File: config.mk
export PLATFORM = ihp-sg13g2
export DESIGN_NAME = find_best_neighbor
export DESIGN_NICKNAME = d
export VERILOG_FILES = /design/src/rtl/fmb_pkg.sv /design/src/rtl/find_best_neighbor_nbr_compare.sv /design/src/rtl/find_best_neighbor.sv
export SDC_FILE = /design/constraint.sdc
export NUM_CORES = 1
export LEC_CHECK = 0
export ABC_AREA = 1
export BUFFER_PORTS_ARGS = -buffer_cell sg13g2_buf_4
export CAP_MARGIN = 20
export CORE_MARGIN = 20
export CORE_UTILIZATION = 59
export CTS_CLUSTER_SIZE = 8
export DETAILED_ROUTE_END_ITERATION = 8
export HOLD_SLACK_MARGIN = 0.06
export PLACE_DENSITY_LB_ADDON = 0.1
export SYNTH_ARGS = -nofsm -noshare
export SYNTH_HDL_FRONTEND = slang
export SYNTH_SLANG_ARGS = --single-unit
File: constraint.sdc
create_clock -name clk -period 2.1 [get_ports clk]
set_input_delay 0 -clock clk [delete_from_list [all_inputs] [get_ports clk]]
set_output_delay 0 -clock clk [all_outputs]
set_load 0.005 [all_outputs]
File: src/rtl/fmb_pkg.sv
// Shared types and constants for the find_best_neighbor next-hop selector.
package fmb_pkg;

  typedef enum logic [3:0] {
    S_IDLE,
    S_ARMED,
    S_CNT,
    S_RD_ID,
    S_RD_HOP,
    S_RD_Q,
    S_RD_E,
    S_EVAL,
    S_DONE
  } state_t;

  // Default node-memory layout of the neighbour tables
  localparam logic [10:0] DEF_NCOUNT_ADDR = 11'h2C4;
  localparam logic [10:0] DEF_ID_BASE     = 11'h0F2;
  localparam logic [10:0] DEF_HOPS_BASE   = 11'h132;
  localparam logic [10:0] DEF_Q_BASE      = 11'h172;
  localparam logic [10:0] DEF_E_BASE      = 11'h1B2;

  // Fill bits for the best registers after reset/start: Q cleared,
  // hops and ID saturated so any real candidate compares as better.
  localparam bit BEST_Q_RST_BIT   = 1'b0;
  localparam bit BEST_KEY_RST_BIT = 1'b1;

endpackage

File: src/rtl/find_best_neighbor_nbr_compare.sv
// Combinational lexicographic comparator: higher Q wins, then fewer hops,
// then lower ID. A full tie reports "not better" so the incumbent stays.
module nbr_compare #(
  parameter int unsigned WORD_WIDTH = 16
) (
  input  logic [WORD_WIDTH-1:0] cand_q_i,
  input  logic [WORD_WIDTH-1:0] cand_hops_i,
  input  logic [WORD_WIDTH-1:0] cand_id_i,
  input  logic [WORD_WIDTH-1:0] best_q_i,
  input  logic [WORD_WIDTH-1:0] best_hops_i,
  input  logic [WORD_WIDTH-1:0] best_id_i,
  input  logic                  best_valid_i,
  output logic                  better_o
);

  logic q_gt, q_eq, h_lt, h_eq, id_lt;

  assign q_gt  = cand_q_i > best_q_i;
  assign q_eq  = cand_q_i == best_q_i;
  assign h_lt  = cand_hops_i < best_hops_i;
  assign h_eq  = cand_hops_i == best_hops_i;
  assign id_lt = cand_id_i < best_id_i;

  assign better_o = !best_valid_i || q_gt || (q_eq && h_lt) || (q_eq && h_eq && id_lt);

endmodule

File: src/rtl/find_best_neighbor.sv
// Next-hop selector: scans the neighbour tables in node memory and returns
// the best neighbour (max Q, then min hops, then min ID).
// Optional feature macro: FMB_ENERGY_FILTER_EN adds the min_energy port and
// an energy fetch per entry; entries below min_energy are never accepted.
module find_best_neighbor
  import fmb_pkg::*;
#(
  parameter int unsigned           WORD_WIDTH    = 16,
  parameter int unsigned           ADDR_WIDTH    = 11,
  parameter int unsigned           MAX_NEIGHBORS = 32,
  parameter logic [ADDR_WIDTH-1:0] NCOUNT_ADDR   = DEF_NCOUNT_ADDR,
  parameter logic [ADDR_WIDTH-1:0] ID_BASE       = DEF_ID_BASE,
  parameter logic [ADDR_WIDTH-1:0] HOPS_BASE     = DEF_HOPS_BASE,
  parameter logic [ADDR_WIDTH-1:0] Q_BASE        = DEF_Q_BASE,
  parameter logic [ADDR_WIDTH-1:0] E_BASE        = DEF_E_BASE,
  parameter int unsigned           STRIDE        = 2
) (
  input  logic                             clk,
  input  logic                             rst,
  input  logic                             en,
  input  logic                             start,
  input  logic [WORD_WIDTH-1:0]            data_in,
`ifdef FMB_ENERGY_FILTER_EN
  input  logic [WORD_WIDTH-1:0]            min_energy,
`endif
  output logic [ADDR_WIDTH-1:0]            address,
  output logic                             busy,
  output logic                             done,
  output logic                             best_valid,
  output logic [WORD_WIDTH-1:0]            best_id,
  output logic [WORD_WIDTH-1:0]            best_q,
  output logic [WORD_WIDTH-1:0]            best_hops,
  output logic [$clog2(MAX_NEIGHBORS)-1:0] best_idx,
  output logic                             count_clamped
);

  localparam int IDX_W = $clog2(MAX_NEIGHBORS);
  localparam int CNT_W = $clog2(MAX_NEIGHBORS + 1);

  localparam logic [WORD_WIDTH-1:0] Q_RST   = {WORD_WIDTH{BEST_Q_RST_BIT}};
  localparam logic [WORD_WIDTH-1:0] KEY_RST = {WORD_WIDTH{BEST_KEY_RST_BIT}};

  // Table entry address; wraps inside the address space with no carry out
  function automatic logic [ADDR_WIDTH-1:0] entry_addr(input logic [ADDR_WIDTH-1:0] base,
                                                       input logic [IDX_W-1:0]      i);
    return base + ADDR_WIDTH'(i) * ADDR_WIDTH'(STRIDE);
  endfunction

  state_t                  state_q;
  logic [ADDR_WIDTH-1:0]   addr_q;
  logic                    busy_q, done_q, valid_q, clamped_q;
  logic [WORD_WIDTH-1:0]   bq_q, bhops_q, bid_q;
  logic [IDX_W-1:0]        bidx_q, idx_q, idx_d;
  logic [CNT_W-1:0]        n_q, n_d;
  logic [WORD_WIDTH-1:0]   cand_id_q, cand_hops_q, cand_q_q;
  logic                    over_max, is_last, better, eligible, accept;

  assign over_max = data_in > WORD_WIDTH'(MAX_NEIGHBORS);
  assign n_d      = over_max ? CNT_W'(MAX_NEIGHBORS) : CNT_W'(data_in);
  assign idx_d    = idx_q + IDX_W'(1);
  assign is_last  = CNT_W'(idx_q) == (n_q - CNT_W'(1));

  nbr_compare #(.WORD_WIDTH(WORD_WIDTH)) u_cmp (
    .cand_q_i     (cand_q_q),
    .cand_hops_i  (cand_hops_q),
    .cand_id_i    (cand_id_q),
    .best_q_i     (bq_q),
    .best_hops_i  (bhops_q),
    .best_id_i    (bid_q),
    .best_valid_i (valid_q),
    .better_o     (better)
  );

`ifdef FMB_ENERGY_FILTER_EN
  logic [WORD_WIDTH-1:0] cand_e_q;
  assign eligible = cand_e_q >= min_energy;
`else
  assign eligible = 1'b1;
`endif

  assign accept = eligible && better;

  // Latch each fetched field of the current candidate (data path, no reset)
  always_ff @(posedge clk) begin
    if (state_q == S_RD_ID)  cand_id_q   <= data_in;
    if (state_q == S_RD_HOP) cand_hops_q <= data_in;
    if (state_q == S_RD_Q)   cand_q_q    <= data_in;
`ifdef FMB_ENERGY_FILTER_EN
    if (state_q == S_RD_E)   cand_e_q    <= data_in;
`endif
  end

  // Scan FSM with registered address, status and winner outputs
  always_ff @(posedge clk or posedge rst) begin
    if (rst) begin
      state_q   <= S_IDLE;
      addr_q    <= '0;
      busy_q    <= 1'b0;
      done_q    <= 1'b0;
      valid_q   <= 1'b0;
      bq_q      <= Q_RST;
      bhops_q   <= KEY_RST;
      bid_q     <= KEY_RST;
      bidx_q    <= '0;
      clamped_q <= 1'b0;
      idx_q     <= '0;
      n_q       <= '0;
    end else if (!en) begin
      state_q <= S_IDLE;
      busy_q  <= 1'b0;
      done_q  <= 1'b0;
      valid_q <= 1'b0;
    end else begin
      done_q <= 1'b0;
      unique case (state_q)
        S_IDLE: state_q <= S_ARMED;
        S_ARMED: begin
          if (start) begin
            state_q   <= S_CNT;
            addr_q    <= NCOUNT_ADDR;
            idx_q     <= '0;
            busy_q    <= 1'b1;
            valid_q   <= 1'b0;
            bq_q      <= Q_RST;
            bhops_q   <= KEY_RST;
            bid_q     <= KEY_RST;
            bidx_q    <= '0;
            clamped_q <= 1'b0;
          end
        end
        S_CNT: begin
          n_q       <= n_d;
          clamped_q <= over_max;
          if (data_in == '0) begin
            state_q <= S_DONE;
            done_q  <= 1'b1;
          end else begin
            state_q <= S_RD_ID;
            addr_q  <= entry_addr(ID_BASE, idx_q);
          end
        end
        S_RD_ID: begin
          state_q <= S_RD_HOP;
          addr_q  <= entry_addr(HOPS_BASE, idx_q);
        end
        S_RD_HOP: begin
          state_q <= S_RD_Q;
          addr_q  <= entry_addr(Q_BASE, idx_q);
        end
        S_RD_Q: begin
`ifdef FMB_ENERGY_FILTER_EN
          state_q <= S_RD_E;
          addr_q  <= entry_addr(E_BASE, idx_q);
`else
          state_q <= S_EVAL;
`endif
        end
        S_RD_E: state_q <= S_EVAL;
        S_EVAL: begin
          if (accept) begin
            valid_q <= 1'b1;
            bq_q    <= cand_q_q;
            bhops_q <= cand_hops_q;
            bid_q   <= cand_id_q;
            bidx_q  <= idx_q;
          end
          if (is_last) begin
            state_q <= S_DONE;
            done_q  <= 1'b1;
          end else begin
            state_q <= S_RD_ID;
            idx_q   <= idx_d;
            addr_q  <= entry_addr(ID_BASE, idx_d);
          end
        end
        S_DONE: begin
          state_q <= S_ARMED;
          busy_q  <= 1'b0;
        end
        default: state_q <= S_IDLE;
      endcase
    end
  end

  assign address       = addr_q;
  assign busy          = busy_q;
  assign done          = done_q;
  assign best_valid    = valid_q;
  assign best_id       = bid_q;
  assign best_q        = bq_q;
  assign best_hops     = bhops_q;
  assign best_idx      = bidx_q;
  assign count_clamped = clamped_q;

endmodule
---- Word level (Yosys, flattened, before mapping) ----
Cells that the tools add are included.
cells by class
  multiplexer cells ....................... 35
  add/subtract/negate cells ............... 6
  equality and inequality tests ........... 19
  reduce and logical (&&, ||, !) cells .... 21
  order comparisons ....................... 4
operators with widths
  operator                count
  $pmux W16 S2            3
  $mux W16                5
  $pmux W11 S5            1
  $mux W11                3
  $eq A16 B16 Y1          2
  $lt A16 B16 Y1          2
  $pmux W4 S7             1
  $add A9 B6 Y10 const A  2
  $pmux W5 S2             2
  $add A8 B6 Y9 const A   2
  $eq A4 B3 Y1 const B    4
  $gt A16 B16 Y1          1
  $gt A16 B6 Y1 const B   1
  $logic_not A16 Y1       1
  $mux W4                 4
  $mux W5                 3
  $eq A4 B2 Y1 const B    2
  $mux W1                 8
  $ne A2 B2 Y1 const B    4
  $pmux W1 S2             4
  $reduce_and A4 Y1       2
  $eq A5 B6 Y1            1
  $mux W6                 1
  $ne A3 B1 Y1 const B    2
  other kinds (15)        24
word-level totals
  word-level logic and storage cells ...... 100
  input port bits ......................... 20
  output and inout port bits .............. 68
  bits in registers ....................... 131

---- Logic depth before layout (Yosys ltp) ----
Gate-level depths: netlist (run 1).
  depth in word-level cells ............... 7
  depth in mapped cells ................... 21
  depth with buffers taken out ............ 19

---- Modules after synthesis ----
A second synthesis (run 1) with hierarchy kept.
unflattened totals
  cell total of the unflattened synthesis .. 889
  area, all modules ....................... 12555.1 um^2
modules (own cells, without submodules)
  module              sequential area each (um^2)  cells an instance  instances  area each (um^2)
  find_best_neighbor  6319.6                       669                1          10744.9
  nbr_compare         0.0                          220                1          1810.2

---- Worst setup path before layout (run 1) ----
No wires, ideal clock.
  kind .................................... reg2reg
  from .................................... reg bq_q[7] (netlist: best_q[7])
  to ...................................... reg bq_q[7] (netlist: best_q[7])
  buffers on the path ..................... 2
  arrival ................................. 1.213 ns
  stages on the path, launching flop included .. 17
  setup slack ............................. 0.769 ns
  library setup time ...................... 0.118 ns
  cells stage by stage .................... dfrbpq_1 > nand2b_1 > nand2_2 > nor4_2 > nand2_2 > nor3_2 > nand2_1 > nand2_1 > nand2_1 > nand2_1 > a21oi_2 > nand2_2 > nand2_2 > buf_8 > buf_16 > nand2_2 > nand2_2
between the ends
  cells in the longest elaborated chain, start to end .. 6
  elaborated cells on any way between the ends .. 10
ends and longest elaborated chain
  what                                                                     RTL line                                                                    RTL
  from (decl)                                                              find_best_neighbor.sv:52                                                    logic [WORD_WIDTH-1:0] bq_q, bhops_q, bid_q;
  from (signal assigned)                                                   find_best_neighbor.sv:162                                                   bq_q <= cand_q_q;
  $gt A16 B16 Y1 or $eq A16 B16 Y1 (tied branches)                         find_best_neighbor_nbr_compare.sv:18, find_best_neighbor_nbr_compare.sv:19
  $logic_or A1 B1 Y1 or $logic_and A1 B1 Y1 (tied branches) (2 in series)  find_best_neighbor_nbr_compare.sv:24                                        assign better_o = !best_valid_i || q_gt || (q_eq && h_lt) || (q_eq && h_eq && id_lt);
  $logic_or A1 B1 Y1 *                                                     find_best_neighbor_nbr_compare.sv:24
  $ne A2 B2 Y1 (no line) *                                                 --
  $reduce_and A4 Y1 (no line) *                                            --
Mark *: on every way between the ends. The rest lies on a longest branch, timed or not.
A chain may end at the register's enable or synchronous reset.

---- Worst setup path after layout (run 1) ----
  from .................................... reg bid_q[15] (netlist: best_id[15])
  to ...................................... reg bidx_q[1] (netlist: best_idx[1])
between the ends
  cells in the longest elaborated chain, start to end .. 5
ends and longest elaborated chain
  what                         RTL line                              RTL
  from (decl)                  find_best_neighbor.sv:52
  from (signal assigned)       find_best_neighbor.sv:164             bid_q <= cand_id_q;
  $lt A16 B16 Y1               find_best_neighbor_nbr_compare.sv:22  assign id_lt = cand_id_i < best_id_i;
  $logic_and A1 B1 Y1          find_best_neighbor_nbr_compare.sv:24
  $logic_or A1 B1 Y1           find_best_neighbor_nbr_compare.sv:24
  $ne A2 B2 Y1 (no line)       --
  $reduce_and A4 Y1 (no line)  --
  to (signal assigned)         find_best_neighbor.sv:165             bidx_q <= idx_q;
  to (decl)                    find_best_neighbor.sv:53              logic [IDX_W-1:0] bidx_q, idx_q, idx_d;
Every way passes these cells.

==> flow_summary.ini, run 1 <==
[outcome]
status = finished, violations left
violations = fanout limit

[floorplan]
rows = 39
tap-cell-count = 0
dieArea_sq_um = 36200
die-width_microns = 190
initial_core_util = 0.603
core_area_sq_um = 22100
fp.dieH_microns = 190
io_pins = 88

[critical_path]
cp_top_family = simple AND/OR/NAND/NOR gates
critical_path_class = reg -> reg
cp_cell_sequence = inv_1, o21ai_1, inv_1, nor2_1, nor4_1, nand3_1, nor2_1, nand2_1, nand2_2, nand2_2, nand2_2, buf_1, buf_1, nand3_1, nand2_2
critPathSlowestCell = buf_1
crit_path_frequent_cell = nand2_2
cp-end-kind = flip-flop
crit_arrival_ns = 2.11
required_ns = 2.35
crit_buf_inv = 4
start_kind = flip-flop
worst_path_largest_cell_delay_ns = 0.23
cp_max_fo = 8

[layout]
num-nets-final = 1162
drive_gt1_frac = 0.249
num_antenna_cells = 0
area_growth_pct = 24.5

[power_and_ir_drop]
finalPower_uw = 9380
power.leakage_uw = 0.468
max-vdd-ir-drop_uv = 17400
p_per_area_nw_per_um2 = 566

[sta]
rsz0062_at_grt = false
fmax_mhz = 536
worst_pin_slew_ns = 0.288
slew_violations = 0
skew_ns = 0.00746
hold_violations = 0
maxSlewHeadroom = 0.885
drv_fanout = 1
finalCriticalPeriod_ns = 1.86
setup_violations = 0
tns_ns = 0
fin_crit_sh = 0.888

[routing]
wl_metal2_microns = 13500
dr.first_iter.drc_count = 281
firstDrtPassIters = 4
wl_per_cell_microns = 23.3
via_count = 6398
vias_per_cell = 5.61
wl_metal4_microns = 867
wl_microns = 26600
ant_nets = 0
route.metal3.wl_microns = 12200
drc = 0

[place]
io_buffers = 85
gp_congestion = 0.540
dpl.hpwl_microns = 19700

[cts]
root_buffer = buf_8
cts_tree = built
clock_latency_ns = 0.37
numCtsBuffers = 49
cts_max_level = 5
clk_pin_slew_worst_paths_ns = 0.02
clockBufferDepth = 3
cts_setup_buffers = 0
clkSinkCount = 129

[logic_synthesis]
ys_seq_area_frac = 0.474
syn-cell-area_sq_um = 13300
yosysWarningCount = 1
synthFlopType = dfrbpq_1
yosysMostFrequentCell = nand2_1
synth_top_area_cell = dfrbpq_1
synth.distinct_cells = 36
syn_area_per_cell_sq_um = 14.6
synth_top_area_share = 0.474
synthTopCellsByCount = nand2_1, dfrbpq_1, inv_1
ys_ff_latch = 129
synth.area.top_cells = dfrbpq_1, nand2_2, nand2_1
synthCells = 913

[global_routing]
grt_start_max_net_pins = 17
grt_pass1_vias = 6536
grt_usage = 0.100
antenna_found_initial = 0
globalRoute.totalOverflow = 0
grt_pass1_wl_microns = 42200

[hold_path]
hold_class = in -> async

[job]
maxCapViolations = 0
[path summary, 6_finish.rpt]
check,slack (ns),from,to,depth (start not counted)
max,0.24,best_id[15]$_DFFE_PP1P_,best_idx[1]$_DFFE_PP0P_,15
min,0.13,rst,idx_q[4]$_DFFE_PP0P_,3
max reg2reg,0.24,best_id[15]$_DFFE_PP1P_,best_idx[1]$_DFFE_PP0P_,15
min reg2reg,0.28,best_id[8]$_DFFE_PP1P_,best_id[8]$_DFFE_PP1P_,2
max in group asynchronous,1.53,rst,best_q[7]$_DFFE_PP0P_,4
min in group clk,0.22,en,idx_q[1]$_DFFE_PP0P_,4
[final cells by class]
class / instances / area (sq um)
flip-flops and latches: 129 / 6320
inverters: 127 / 720
fillers: 985 / 5500
clock inverters: 1 / 5.44
repair buffers: 167 / 2030
tie cells: 50 / 363
multi-input cells: 618 / 5640
clock buffers: 49 / 1500
[logic make-up after synthesis]
family,synth area share
AO/OA/AOI/OAI,0.0952
XOR/XNOR,0.00872
buffers and inverters,0.101
flip-flops,0.474
multiplexers,0.00272
other,0.00109
AND/OR/NAND/NOR,0.317
[state kept, by name, summed over array words and instances (netlist names)]
name	flops
best_hops	16
best_id	16
best_q	16
cand_hops_q	16
cand_id_q	16
cand_q_q	16
address	9
n_q	6
best_idx	5
idx_q	5
state_q	4
best_valid	1
busy	1
count_clamped	1
done	1
[stage by stage]
stage,instances,setup WS [ns],cell area [sq um],util,hold WS [ns]
6_report,1141,0.235,16600,0.751,0.127
4_1_cts,1141,0.201,16600,0.751,0.139
3_3_place_gp,1071,0.357,14700,0.668,0.178
2_1_floorplan,961,0.488,13700,-,0.103
5_1_grt,1141,0.0490,16600,0.751,0.119
3_5_place_dp,1071,0.323,14700,0.668,0.184
[routing by layer]
metal	track usage	part of all wire	up-vias
Metal1	-	-	3402
Metal2	0.245	0.51	2864
Metal3	0.165	0.46	128
Metal4	0.000866	0.033	4
Metal5	0	0.00072	-
[cells in the final DEF (no fill, tap or decap), drive strengths merged]
cell,synthesis,final
nand3,73,73
inv,127,128
a21oi,22,22
dfrbpq,129,129
nand2b,11,11
and2,7,7
tielo,1,2
nor2b,12,12
mux2,2,2
nand4,5,5
and3,1,1
or3,1,1
a22oi,10,10
a21o,4,4
xnor2,8,8
nor2,96,96
nor3,19,19
dlygate4sd3,0,20
tiehi,1,48
o21ai,98,98
a221oi,1,1
nand2,245,245
nor4,3,3
buf,37,196
[timing repair]
item                                   4_1_cts  5_1_grt
endpoints found under the hold margin       66        0
gates resized for setup                      0        0
hold buffers                                20        0
[power breakdown]
| group | internal [uW] | switching, uW |
|---|---|---|
| registers | 4210 | 391 |
| clock network | 2250 | 908 |
| logic | 675 | 948 |
| total | 7140 | 2250 |
[worst reg2reg max path: stages, from the launching register on]
cell and delay (ns):
dfrbpq_1 0.19, inv_1 0.08, o21ai_1 0.08, inv_1 0.05, nor2_1 0.05, nor4_1 0.20
nand3_1 0.16, nor2_1 0.11, nand2_1 0.09, nand2_2 0.04, nand2_2 0.04, nand2_2 0.07
buf_1 0.17, buf_1 0.23, nand3_1 0.15, nand2_2 0.05
(Power assumes the default switching activity.)
==> run 2, diff against run 1 <==
--- a/config.mk
+++ b/config.mk
@@ -9,7 +9,8 @@
 export BUFFER_PORTS_ARGS = -buffer_cell sg13g2_buf_4
 export CAP_MARGIN = 20
 export CORE_MARGIN = 20
-export CORE_UTILIZATION = 59
+export CORE_UTILIZATION = 60
+export CTS_BUF_LIST = sg13g2_buf_2
 export CTS_CLUSTER_SIZE = 8
 export DETAILED_ROUTE_END_ITERATION = 8
 export HOLD_SLACK_MARGIN = 0.06
==> run 2 against run 1 <==
The run still ends with fanout limit unresolved. Critical path type is now in -> reg. Sequential share of layout area up 2.3 points. Largest power group unchanged. Non-clock buffer count increased by 6. Via count fell by 0.88%. Global-route usage up 0.055 points. Utilization is 2.0 points lower.
==> flow_summary.ini, run 2 (synthesis results as in run 1) <==
[outcome]
status = finished, violations left
violations = fanout limit

[routing]
drc = 0
ant_nets = 0
firstDrtPassIters = 5
via_count = 6342
vias_per_cell = 5.53
wl_per_cell_microns = 23.1
wl_metal2_microns = 13900
wl_microns = 26500
route.metal3.wl_microns = 11900
dr.first_iter.drc_count = 371
wl_metal4_microns = 738

[floorplan]
rows = 38
die-width_microns = 189
core_area_sq_um = 21400
dieArea_sq_um = 35700
initial_core_util = 0.623
fp.dieH_microns = 189
tap-cell-count = 0
io_pins = 88

[layout]
area_growth_pct = 17.3
final_common_cell = nand2_1
final_util = 0.731
num-nets-final = 1168
drive_gt1_frac = 0.250
num_antenna_cells = 0
stdcell_area_sq_um = 15600
n_fill_cell = 1014
layout_common_cells = nand2_1, dfrbpq_1, inv_1, nand2_2, o21ai_1

[critical_path]
cp_cell_sequence = dlygate4sd3_1, buf_4, inv_1, nand3_1, nor3_1, dlygate4sd3_1, a21oi_1, dlygate4sd3_1, nor3_2, nand3_1, a21o_1, dlygate4sd3_1
cp_max_fo = 5
cp-end-kind = flip-flop
crit_path_frequent_cell = dlygate4sd3_1
critPathSlowestCell = dlygate4sd3_1
worst_path_largest_cell_delay_ns = 0.42
critical_path_class = in -> reg
start_kind = input pin
required_ns = 2.41
crit_arrival_ns = 2.38

[global_routing]
grt_usage = 0.101
grt_pass1_wl_microns = 42200
grt_pass1_vias = 6617
antenna_found_initial = 0
globalRoute.totalOverflow = 0
grt_start_max_net_pins = 17

[hold_path]
hold_class = in -> reg

[cts]
numCtsBuffers = 49
cts_max_level = 5
root_buffer = buf_2
cts_tree = built
clockBufferDepth = 3
clk_pin_slew_worst_paths_ns = 0.05
clock_latency_ns = 0.43
cts_setup_buffers = 0
clkSinkCount = 129

[sta]
tns_ns = 0
fmax_mhz = 483
maxSlewHeadroom = 0.890
drv_fanout = 1
worst_pin_slew_ns = 0.276
hold_ws_ns = 0.165
finalCriticalPeriod_ns = 2.07
setup_violations = 0
fin_crit_sh = 0.987
slew_violations = 0
hold_violations = 0
skew_ns = 0.0182

[power_and_ir_drop]
max-vdd-ir-drop_uv = 10200
p_switching_uw = 1980
p_per_area_nw_per_um2 = 469
power.leakage_uw = 0.447
intPower_uw = 5350
p_seq_frac = 0.627
comb_power_share = 0.226
p_sw_frac = 0.270
pwr-share-clk = 0.147

[place]
dpl.hpwl_microns = 20200
io_buffers = 85
gp_congestion = 0.528
dpl-instance-area_sq_um = 14700

[job]
maxCapViolations = 0
[run 2: cell type report]
type	count	area, sq um	share of cell area
Clock buffer	49	445	0.0284
Multi-Input combinational cell	618	5640	0.361
Inverter	127	720	0.0461
Sequential cell	129	6320	0.404
Timing Repair Buffer	173	2130	0.136
Tie cell	50	363	0.0232
Clock inverter	1	5.44	0.000348
[run 2: critical path, delay by kind of cell]
kind / cells / cell delay (ns)
compound gates: 2 / 0.20
buf+inv: 6 / 1.77
simple gates: 4 / 0.42
[run 2: per-layer routing]
metal	share of wire	up-vias	track usage
Metal1	-	3404	-
Metal2	0.52	2815	0.244
Metal3	0.45	120	0.167
Metal4	0.028	3	0.00162
Metal5	0.0013	-	0
[run 2: power groups by stage]
stage / sequential, uW / combinational, uW / clock, uW
6_report: 4590 / 1660 / 1080
3_5_place_dp: 4630 / 1580 / 0
5_1_grt: 4640 / 1870 / 1210
4_1_cts: 4590 / 1640 / 1080
2_1_floorplan: 4490 / 1230 / 0
3_3_place_gp: 4620 / 1540 / 0
[run 2: worst paths after layout]
path	from	to	slack, ns	cells after the start
max reg2reg	best_q[15]$_DFFE_PP0P_	best_id[4]$_DFFE_PP1P_	0.24	14
min reg2reg	best_id[6]$_DFFE_PP1P_	best_id[6]$_DFFE_PP1P_	0.29	2
min in group asynchronous	rst	best_id[2]$_DFFE_PP1P_	0.26	3
max in group asynchronous	rst	done$_DFF_PP0_	1.17	6
min	en	idx_q[0]$_DFFE_PP0P_	0.16	4
max	data_in[1]	state_q[0]$_DFFE_PP0P_	0.03	12
[run 2: stage by stage]
step | worst slack, ns | cells | power [uW]
after CTS | 0.0569 | 1147 | 7310
final | 0.0281 | 1147 | 7330
after floorplan | 0.488 | 961 | 5720
after global placement | 0.321 | 1071 | 6160
after detailed placement | 0.280 | 1071 | 6210
after global routing | -0.00879 | 1147 | 7730
[run 2: repair_timing]
action / in CTS / in global routing
endpoints found under the hold margin: 73 / 0
hold buffers: 26 / 0
gates resized for setup: 0 / 1
setup endpoints to repair: 0 / 1
